`src/rtl/countdown_sched_pkg.sv`:
```
// Shared types and defaults for the countdown scheduler: FSM state encoding
// and the default counter width.
package countdown_sched_pkg;

  localparam int CNT_W_DEFAULT = 4;

  typedef enum logic [1:0] {
    IDLE  = 2'd0,
    COUNT = 2'd1,
    DONE  = 2'd2
  } sched_state_t;

endpackage

```
`src/rtl/countdown_scheduler_rr_arbiter.sv`:
```
// Combinational round-robin arbiter: picks the first requester after
// last_grant (wrapping), returning both a one-hot grant and its index.
module rr_arbiter
  import countdown_sched_pkg::*;
#(
  parameter int NUM_REQ = 4,
  parameter int ID_W    = $clog2(NUM_REQ)
) (
  input  logic [NUM_REQ-1:0] req,
  input  logic [ID_W-1:0]    last_grant,
  input  logic               enable,
  output logic [NUM_REQ-1:0] grant,
  output logic [ID_W-1:0]    grant_idx
);

  logic found;
  int   idx;

  always_comb begin
    grant     = '0;
    grant_idx = '0;
    found     = 1'b0;
    idx       = 0;
    if (enable) begin
      for (int k = 1; k <= NUM_REQ; k++) begin
        idx = (int'(last_grant) + k) % NUM_REQ;
        if (!found && req[idx]) begin
          found          = 1'b1;
          grant[idx]     = 1'b1;
          grant_idx      = ID_W'(idx);
        end
      end
    end
  end

endmodule

```
`src/rtl/countdown_scheduler.sv`:
```
// Sequencer that lends one shared down-counter to NUM_REQ timer clients in
// round-robin order and reports which client's countdown completed.
//
//   state | meaning
//   IDLE  | counter free; req_ready offered to the round-robin winner
//   COUNT | counting down the granted length (pause freezes, abort cancels)
//   DONE  | single-cycle completion pulse for grant_id
module countdown_scheduler
  import countdown_sched_pkg::*;
#(
  parameter int NUM_REQ = 4,
  parameter int CNT_W   = CNT_W_DEFAULT,
  parameter int ID_W    = $clog2(NUM_REQ)
) (
  input  logic                     clk,
  input  logic                     rst_b,
  input  logic [NUM_REQ-1:0]       req_valid,
  input  logic [NUM_REQ*CNT_W-1:0] req_len,
  output logic [NUM_REQ-1:0]       req_ready,
  input  logic                     pause,
  input  logic                     abort,
  output logic                     busy,
  output logic [ID_W-1:0]          grant_id,
  output logic [CNT_W-1:0]         count,
  output logic [CNT_W:0]           double_count,
  output logic                     done_valid,
  output logic [ID_W-1:0]          done_id
);

  sched_state_t     state_q, state_d;
  logic [CNT_W-1:0] count_q, count_d;
  logic [CNT_W:0]   dbl_q, dbl_d;
  logic [ID_W-1:0]  grant_q, grant_d;
  logic [ID_W-1:0]  last_q, last_d;

  logic [NUM_REQ-1:0] arb_grant;
  logic [ID_W-1:0]    arb_idx;
  logic [CNT_W-1:0]   sel_len;
  logic               accept;

  rr_arbiter #(
    .NUM_REQ (NUM_REQ),
    .ID_W    (ID_W)
  ) u_arb (
    .req        (req_valid),
    .last_grant (last_q),
    .enable     (state_q == IDLE),
    .grant      (arb_grant),
    .grant_idx  (arb_idx)
  );

  assign accept  = |arb_grant;
  assign sel_len = req_len[int'(arb_idx)*CNT_W +: CNT_W];

  always_comb begin
    state_d = state_q;
    count_d = count_q;
    grant_d = grant_q;
    last_d  = last_q;
    dbl_d   = {1'b0, count_q} << 1;
    case (state_q)
      IDLE: begin
        if (accept) begin
          grant_d = arb_idx;
          last_d  = arb_idx;
          count_d = sel_len;
          // A zero-length job has nothing to count, so it completes directly.
          state_d = (sel_len != '0) ? COUNT : DONE;
        end
      end
      COUNT: begin
        if (abort) begin
          state_d = IDLE;
          count_d = '0;
        end else if (!pause) begin
          count_d = count_q - CNT_W'(1);
          if (count_q == CNT_W'(1)) begin
            state_d = DONE;
          end
        end
      end
      DONE: begin
        state_d = IDLE;
      end
      default: begin
        state_d = IDLE;
        count_d = '0;
      end
    endcase
  end

  always_ff @(posedge clk or negedge rst_b) begin
    if (!rst_b) begin
      state_q <= IDLE;
      count_q <= '0;
      dbl_q   <= '0;
      grant_q <= '0;
      last_q  <= ID_W'(NUM_REQ - 1);
    end else begin
      state_q <= state_d;
      count_q <= count_d;
      dbl_q   <= dbl_d;
      grant_q <= grant_d;
      last_q  <= last_d;
    end
  end

  assign req_ready    = arb_grant;
  assign busy         = (state_q == COUNT) || (state_q == DONE);
  assign grant_id     = grant_q;
  assign count        = count_q;
  assign double_count = dbl_q;
  assign done_valid   = (state_q == DONE);
  assign done_id      = (state_q == DONE) ? grant_q : '0;

endmodule

```
`config.mk`:
```
export PLATFORM = ihp-sg13g2
export DESIGN_NAME = countdown_scheduler
export DESIGN_NICKNAME = d
export VERILOG_FILES = /design/src/rtl/countdown_sched_pkg.sv /design/src/rtl/countdown_scheduler_rr_arbiter.sv /design/src/rtl/countdown_scheduler.sv
export SDC_FILE = /design/constraint.sdc
export NUM_CORES = 1
export LEC_CHECK = 0
export BUFFER_PORTS_ARGS = -buffer_cell sg13g2_buf_2
export CORE_MARGIN = 22
export CORE_UTILIZATION = 28
export CTS_CLUSTER_DIAMETER = 50
export CTS_CLUSTER_SIZE = 8
export DETAILED_ROUTE_END_ITERATION = 10
export REMOVE_ABC_BUFFERS = 1
export SLEW_MARGIN = 10
export SYNTH_ARGS = -nofsm -noshare
export SYNTH_HDL_FRONTEND = slang
export SYNTH_HIERARCHICAL = 1
export SYNTH_SLANG_ARGS = --single-unit
```
`constraint.sdc`:
```
create_clock -name clk -period 1.6 [get_ports clk]
set_input_delay 0.08 -clock clk [delete_from_list [all_inputs] [get_ports clk]]
set_output_delay 0.08 -clock clk [all_outputs]
set_load 0.05 [all_outputs]
```
==> flow_summary.json, run 1 <==
{
  "route.metal3.wl_mm": 2.22,
  "grt_max_degree": 9,
  "synth.avg_cell_area_um2": 15.9,
  "cts_resized": 0,
  "route.detailed.drc": 0,
  "seq_area_um2": 686,
  "r2r_cells": 9,
  "die-area_um2": 15600,
  "muxShareOfSynthArea": 0.114,
  "instances_no_fill": 163,
  "hpwl_mm": 3.69,
  "die_y_um": 125,
  "clockBufferDepth": 2,
  "ir_worst_vdd_mv": 5.30,
  "skew_ps": 0.762,
  "fin_setup_tns_ps": 0,
  "pre_cts_slack_ps": 159,
  "antenna_found_initial": 0,
  "min_period_ps": 1480,
  "regToRegStartpoint": "last_q[1]",
  "grt_pass1_wl_mm": 6.50,
  "fin_crit_sh": 0.922,
  "wl_mm": 4.26,
  "layout_setup_ws_ps": 125,
  "rows": 21,
  "hold_buffers": 0,
  "cts_buffers": 3,
  "timing.final.max_slew_violations": 0,
  "wl_metal2_mm": 2.02,
  "status": "completed",
  "slew_headroom": 0.917,
  "post-cts-setup-buffers": 0,
  "yosysTopAreaCellShare": 0.374,
  "endpoint_kind": "register",
  "synth_comb_area_leader": "simple AND/OR/NAND/NOR gates",
  "place_inst": 160,
  "syn-instance-count": 115,
  "setup_violations": 0,
  "r2r_end": "state_q[1]",
  "viasPerCell": 6.04,
  "clockRootBuffer": "buf_4",
  "yosysTopAreaCell": "dfrbpq_1",
  "grt_overflow_total": 0,
  "synth-simple-area-share": 0.252,
  "cap_violations": 0,
  "crit_arrival_ps": 1520,
  "ant_nets": 0,
  "drive_gt1_frac": 0.319,
  "netlist_area_um2": 1830,
  "fp.dieW_um": 125,
  "drv_fanout": 0,
  "synth_warnings": 4,
  "synth-xor-area-share": 0.00792,
  "place_congestion": 0.592,
  "h-tree-depth": 1,
  "clk_latency_ps": 170,
  "path_max_fanout": 7,
  "fill_cells": 419,
  "power.leakage_nw": 273,
  "synth-compound-area-share": 0.181,
  "fmax_ghz": 0.678,
  "vias": 985,
  "ys_ff_latch": 14,
  "tapCellCount": 0,
  "crit_path_start_kind": "register",
  "ys_types": 32,
  "num-nets-final": 189,
  "holdCritPathClass": "input port to asynchronous set/reset pin",
  "start_util": 0.286,
  "p_per_area_nw_per_um2": 923,
  "grt_pass1_vias": 1011,
  "grt_usage": 0.0369,
  "cts.clk_slew.worst_paths_ps": 50,
  "final_hold_viol_count": 0,
  "antenna_cells": 0,
  "syn2layout_area_growth_pct": 21.3,
  "cp.required_ps": 1650,
  "multi_input_area_um2": 1020,
  "drt_pass1_iterations": 4,
  "seq_area_frac_synth": 0.374,
  "worst_pin_slew_ps": 207,
  "io-pin-count": 43,
  "ff2ff_setup_slack_ps": 120,
  "wl_metal4_um": 19,
  "wl_per_cell_um": 26.1,
  "worstSetupPathType": "register to register",
  "grt_setup_unrepaired": "false",
  "core_um2": 6400,
  "dr.first_iter.drc_count": 58,
  "port_buffers": 41,
  "ys_top_cells_by_area": "dfrbpq_1 (37%), mux4_1 (8.3%), nand2_1 (5.9%)",
  "cts.sinks": 14,
  "cts_tree": "done",
  "synth_top_flop_cell": "dfrbpq_1"
}
area by class of cell:
type,count,area share
timing repair buffer,49,0.194
sequential,14,0.309
multi-input combinational,89,0.457
inverter,7,0.0171
clock buffer,3,0.0196
tie,1,0.00327
sequential cells by signal (all words and copies together) (netlist names):
signal / flops
grant_id: 2
double_count: 4
count: 4
state_q: 2
last_q: 2
metrics by stage:
step	instance area, um^2	util	hold slack, ps	power [W]
2_1_floorplan	1750	-	177	0.00162
3_3_place_gp	2180	0.340	240	0.00193
3_5_place_dp	2180	0.340	244	0.00193
4_1_cts	2220	0.347	136	0.00206
5_1_grt	2220	0.347	136	0.00216
6_report	2220	0.347	136	0.00205
worst max path at each step:
stage,endpoint,startpoint
after floorplan,state_q[1],last_q[1]
after global placement,state_q[1],last_q[1]
after detailed placement,state_q[1],last_q[1]
after CTS,state_q[1],last_q[1]
after global routing,state_q[1],last_q[1]
final,state_q[1],last_q[1]
critical path, stage by stage (launching register included):
cell and delay (ps):
dfrbpq_1 190, inv_1 120, or2_1 120, o21ai_1 70, a221oi_1 90, buf_2 180, mux4_1 280, nor4_2 170
nand2_1 80, o21ai_1 40
synthesized netlist by cell type (2+ instances only):
cell type and number:
nand3b_1 2, nand2b_1 4, and2_1 2, mux4_1 4, a22oi_1 3, dfrbpq_1 14, nor4_2 2, nor2_1 6
mux2_1 2, nor2_2 2, a21o_1 7, nor2b_1 5, nand2_1 15, o21ai_1 12, a221oi_1 2, inv_1 7
a21oi_1 8, nand3_1 4
power breakdown:
group          switching [W]  internal [W]
combinational       0.000689      0.000465
clock              0.0000650     0.0000691
sequential         0.0000720      0.000691
cell families after synthesis:
group | Yosys count
AOI/OAI and AO/OA | 32
xor gates and xnor gates | 1
buffers and inverters | 11
DFF | 14
muxes | 7
other | 1
and+or+nand+nor | 49
layout by cell type (no fill, tap or decap), types with 3 or more instances in the layout:
master    count
a21o_1        7
a21oi_1       8
a22oi_1       3
buf_1         7
buf_2        42
buf_4         3
dfrbpq_1     14
inv_1         7
mux4_1        4
nand2_1      15
nand2b_1      4
nand3_1       4
nor2_1        6
nor2b_1       5
o21ai_1      12
layer usage:
layer,up-vias,track usage,share of wire
Metal2,451,0.0812,0.48
Metal3,12,0.0678,0.52
Metal1,522,-,-
Metal4,0,0,0.0045
Metal5,-,0,0
Power figures use the tool's default switching activity.
==> run 2: changes to the inputs <==
Settings changed: CAP_MARGIN from default to 20, CTS_BUF_LIST from default to sg13g2_buf_2.
==> run 2 against run 1 <==
  * Total power down 1.8%
  * Die area unchanged
  * Sequential share of layout area grew 0.23 points
==> flow_summary.json, run 2 (synthesis results as in run 1) <==
{
  "clockBufferDepth": 2,
  "timing.final.max_slew_violations": 0,
  "crit_path_start_kind": "register",
  "grt_usage": 0.0372,
  "cp_cell_sequence": "inv_1, or2_1, o21ai_1, a221oi_1, buf_2, mux4_1, nor4_2, nand2_1, o21ai_1",
  "crit_arrival_ps": 1530,
  "final_common_cell": "buf_2",
  "p_per_area_nw_per_um2": 913,
  "ant_nets": 0,
  "tapCellCount": 0,
  "cp_slowest_stage_delay_ps": 280,
  "r2r_cells": 9,
  "grt_max_degree": 9,
  "drv_fanout": 0,
  "antenna_found_initial": 0,
  "crit_slowest_cell": "mux4_1",
  "fin_crit_sh": 0.927,
  "port_buffers": 41,
  "holdCritPathClass": "input port to asynchronous set/reset pin",
  "hpwl_mm": 3.69,
  "slew_headroom": 0.918,
  "status": "completed",
  "ir_worst_vdd_mv": 5.29,
  "instances_no_fill": 163,
  "syn2layout_area_growth_pct": 20.4,
  "cts.sinks": 14,
  "hold-worst-slack_ps": 138,
  "pre_cts_slack_ps": 159,
  "grt_overflow_total": 0,
  "h-tree-depth": 1,
  "rows": 21,
  "dr.first_iter.drc_count": 47,
  "wl_mm": 4.28,
  "setup_violations": 0,
  "layout_setup_ws_ps": 117,
  "drt_pass1_iterations": 4,
  "endpoint_kind": "register",
  "clockRootBuffer": "buf_2",
  "grt_setup_unrepaired": "false",
  "num-nets-final": 189,
  "worstSetupPathType": "register to register",
  "antenna_cells": 0,
  "vias": 986,
  "place_inst": 160,
  "io-pin-count": 43,
  "route.detailed.drc": 0,
  "die_y_um": 125,
  "cts_tree": "done",
  "viasPerCell": 6.05,
  "fmax_ghz": 0.674,
  "clk_latency_ps": 170,
  "wl_metal2_mm": 2.04,
  "die-area_um2": 15600,
  "core_um2": 6400,
  "drive_gt1_frac": 0.319,
  "cap_violations": 0,
  "min_period_ps": 1480,
  "place_congestion": 0.592,
  "grt_pass1_vias": 1016,
  "path_common_cell": "o21ai_1",
  "cp.required_ps": 1650,
  "cts_resized": 0,
  "route.metal3.wl_mm": 2.22,
  "fin_setup_tns_ps": 0,
  "fill_cells": 421,
  "final_cell_mix": "buf_2 (45), nand2_1 (15), dfrbpq_1 (14)",
  "start_util": 0.286,
  "grt_pass1_wl_mm": 6.53,
  "worst_pin_slew_ps": 206,
  "post-cts-setup-buffers": 0,
  "skew_ps": 1.85,
  "final_util": 0.345,
  "wl_per_cell_um": 26.2,
  "power.leakage_nw": 273,
  "cts.clk_slew.worst_paths_ps": 70,
  "fp.dieW_um": 125,
  "path_max_fanout": 7,
  "final_hold_viol_count": 0,
  "wl_metal4_um": 19,
  "hold_buffers": 0,
  "cts_buffers": 3
}
## run 2: changes by cell type in the layout (fill, tap and decap cells not counted)
cell	change
buf_4	-3
buf_2	+3
## run 2: worst max-delay path, delay by kind of cell (launching register included)
kind	cells	cell delay, ps
buffers and inverters	2	300
AND/OR/NAND/NOR	3	370
flip-flops	1	200
multiplexers	1	280
AO/OA/AOI/OAI	3	200
## run 2: path summary, 6_finish.rpt
kind / start / to / slack (ps)
setup / recovery: last_q[1] / state_q[1] / 120
hold / removal: rst_b / double_count[4] / 140
min in group clk: pause / state_q[1] / 160
setup reg to reg: last_q[1] / state_q[1] / 120
max in group asynchronous: rst_b / count[1] / 1190
hold reg to reg: count[2] / double_count[3] / 260
## run 2: layout make-up
| type | count | area [um^2] | area share |
|---|---|---|---|
| Sequential cell | 14 | 686 | 0.311 |
| Tie cell | 1 | 7.26 | 0.00329 |
| Multi-Input combinational cell | 89 | 1020 | 0.461 |
| Clock buffer | 3 | 27.2 | 0.0123 |
| Inverter | 7 | 38.1 | 0.0173 |
| Timing Repair Buffer | 49 | 432 | 0.196 |
## run 2: through the flow
| step | total power (W) | cell area [um^2] |
|---|---|---|
| 6_report | 0.00201 | 2210 |
| 5_1_grt | 0.00212 | 2210 |
| 4_1_cts | 0.00203 | 2210 |
| 3_5_place_dp | 0.00193 | 2180 |
| 3_3_place_gp | 0.00193 | 2180 |
| 2_1_floorplan | 0.00162 | 1750 |
## run 2: where the power goes
group,internal (W),total [W],switching (W)
registers,0.000687,0.000760,0.0000723
clock network,0.0000377,0.000101,0.0000628
logic,0.000465,0.00115,0.000689
total,0.00119,0.00201,0.000824
## run 2: layer usage
metal   global-route usage  share of wire  up-vias
Metal1                   -              -      521
Metal2              0.0818           0.48      453
Metal3              0.0682           0.52       12
Metal4                   0         0.0044        0
Metal5                   0              0        -
==> run 3: changes to the inputs <==
Settings changed: ABC_AREA from default to 1, CORE_ASPECT_RATIO from default to 0.5.
Clock period 1.6 ns to 1.2 ns, I/O delays scaled along.
==> run 3 against run 2 <==
  * The run now ends with setup timing unresolved
  * Total power is 150% higher
  * Die area rose by 21%
  * Setup slack lost 510 ps
  * Maximum frequency down 6.7%
  * Sequential power rose by 34%
  * Utilization increased by 11 points
  * Final cell count increased by 100%
  * First-iteration DRC count is 110% higher
  * Combinational power grew to 3.3 times the previous value
  * Critical path type unchanged
  * Largest cell class unchanged
  * Largest power group unchanged
==> flow_summary.json, run 3 <==
{
  "netlist_area_um2": 2360,
  "grt_max_degree": 9,
  "seq_area_um2": 688,
  "fill_cells": 504,
  "cts.clk_slew.worst_paths_ps": 70,
  "drv_fanout": 0,
  "clk_latency_ps": 170,
  "grt_overflow_total": 0,
  "wl_per_cell_um": 18.7,
  "tapCellCount": 0,
  "route.detailed.drc": 0,
  "status": "finished, violations left",
  "p_per_area_nw_per_um2": 1400,
  "ys_ff_latch": 14,
  "dr.first_iter.drc_count": 99,
  "die_y_um": 109,
  "yosysTopAreaCell": "dfrbpq_1",
  "viasPerCell": 5.03,
  "setup_violations": 14,
  "layout_setup_ws_ps": -390,
  "violations": "setup timing",
  "grt_pass1_wl_mm": 9.88,
  "synth.avg_cell_area_um2": 10.6,
  "clockRootBuffer": "buf_2",
  "vias": 1646,
  "synth_top_flop_cell": "dfrbpq_1",
  "grt_setup_unrepaired": "true",
  "h-tree-depth": 1,
  "final_hold_viol_count": 0,
  "multi_input_area_um2": 1670,
  "fin_setup_tns_ps": -4410,
  "cts_tree": "done",
  "synth_warnings": 4,
  "die-area_um2": 18900,
  "cts_buffers": 3,
  "final_common_cell": "nand2_1",
  "fmax_ghz": 0.629,
  "seq_area_frac_synth": 0.291,
  "grt_pass1_vias": 1622,
  "ant_nets": 0,
  "slew_headroom": 0.912,
  "cp.required_ps": 1260,
  "drt_pass1_iterations": 4,
  "instances_no_fill": 327,
  "num-nets-final": 353,
  "hpwl_mm": 4.81,
  "fin_crit_sh": 1.32,
  "grt_usage": 0.0433,
  "yosysTopAreaCellShare": 0.291,
  "start_util": 0.301,
  "ir_worst_vdd_mv": 26.5,
  "hold_buffers": 0,
  "skew_ps": 1.02,
  "antenna_cells": 0,
  "port_buffers": 41,
  "rows": 16,
  "synth.most_common_cell": "nand2_1",
  "io-pin-count": 43,
  "clockBufferDepth": 2,
  "min_period_ps": 1590,
  "antenna_found_initial": 0,
  "ys_top_cells_by_area": "dfrbpq_1 (29%), nand2_1 (26%), nor2_1 (8.9%)",
  "drive_gt1_frac": 0.450,
  "final_cell_mix": "nand2_1 (60), buf_2 (52), buf_1 (48)",
  "place_inst": 308,
  "cts.sinks": 14,
  "holdCritPathClass": "input port to asynchronous set/reset pin",
  "place_congestion": 0.486,
  "syn2layout_area_growth_pct": 51.7,
  "fp.dieW_um": 174,
  "timing.final.max_slew_violations": 0,
  "worst_pin_slew_ps": 221,
  "endpoint_kind": "register",
  "crit_arrival_ps": 1650,
  "crit_path_start_kind": "register",
  "cap_violations": 0,
  "total_power_w": 0.00500,
  "wl_mm": 6.13,
  "ys_types": 21,
  "syn-instance-count": 222,
  "path_max_fanout": 6,
  "ys_top_cells_by_count": "nand2_1 (84), nor2_1 (29), inv_1 (25)",
  "final_util": 0.456,
  "core_um2": 7840,
  "worstSetupPathType": "register to register",
  "power.leakage_nw": 287
}
-- run 3: cell count changes in the layout (fill, tap and decap cells not counted), moves of 9 or more --
| cell | before | now |
|---|---|---|
| nor2b_2 | 1 | 10 |
| o21ai_1 | 12 | 2 |
| nand2_1 | 15 | 60 |
| nand3_1 | 4 | 14 |
| nor2_2 | 2 | 25 |
| buf_1 | 7 | 48 |
| inv_1 | 7 | 19 |
| nand2_2 | 0 | 31 |
-- run 3: area by class of cell --
type	instances	share of cell area
Tie cell	1	0.00203
Inverter	30	0.0563
Sequential cell	14	0.192
Timing Repair Buffer	105	0.275
Clock buffer	3	0.00761
Multi-Input combinational cell	174	0.467
-- run 3: power by group --
part / total, W / switching [W] / internal (W)
sequential: 0.00102 / 0.0000827 / 0.000938
combinational: 0.00385 / 0.00221 / 0.00163
clock: 0.000136 / 0.0000852 / 0.0000503
total: 0.00500 / 0.00238 / 0.00262
-- run 3: timing repair --
item                                    CTS  global route
setup buffers                             8            10
endpoints found under the setup margin   14            14
pin swaps                                24            23
resized for setup                        53            40
-- run 3: worst paths after layout --
kind | from | cells past startpoint | slack [ps] | endpoint
max | last_q[0] | 18 | -390 | state_q[1]
min | rst_b | 1 | 130 | last_q[0]
max reg2reg | last_q[0] | 18 | -390 | state_q[1]
min reg2reg | count[2] | 0 | 250 | double_count[3]
max in group asynchronous | rst_b | 2 | 810 | double_count[4]
min in group clk | count[2] | 0 | 250 | double_count[3]
-- run 3: kinds of logic after synthesis --
family,count (synthesis),share of synthesized area
other,1,0.00308
and+or+nand+nor,158,0.534
DFF,14,0.291
AOI/OAI and AO/OA,14,0.0570
xor gates and xnor gates,2,0.0123
buffers and inverters,33,0.102
-- run 3: critical path: stages (launching register included) --
cell and delay, ps:
dfrbpq_2 210, inv_4 40, buf_2 80, nand2_1 50, nand2_2 70, nand2_2 50
nand3_1 100, buf_1 110, nand3_1 60, nand2_1 60, nor2b_2 100, inv_4 50
buf_2 80, nand2_1 40, nor2b_2 110, nor2_2 50, nor2_2 70, nand3_1 80
nand2_1 50
-- run 3: through the flow --
step                      cell area [um^2]  hold WS [ps]  setup WS (ps)
final                                 3570           129           -390
after floorplan                       2300           157           -737
after global routing                  3570           119           -498
after global placement                3050           237           -439
after CTS                             3390           128           -345
after detailed placement              3050           235           -489
-- run 3: per-layer routing --
metal,vias to the layer above,wire length [um],GRT usage
Metal1,895,-,-
Metal4,0,77,0
Metal2,724,4010,0.129
Metal5,-,0,0
Metal3,27,2040,0.0534
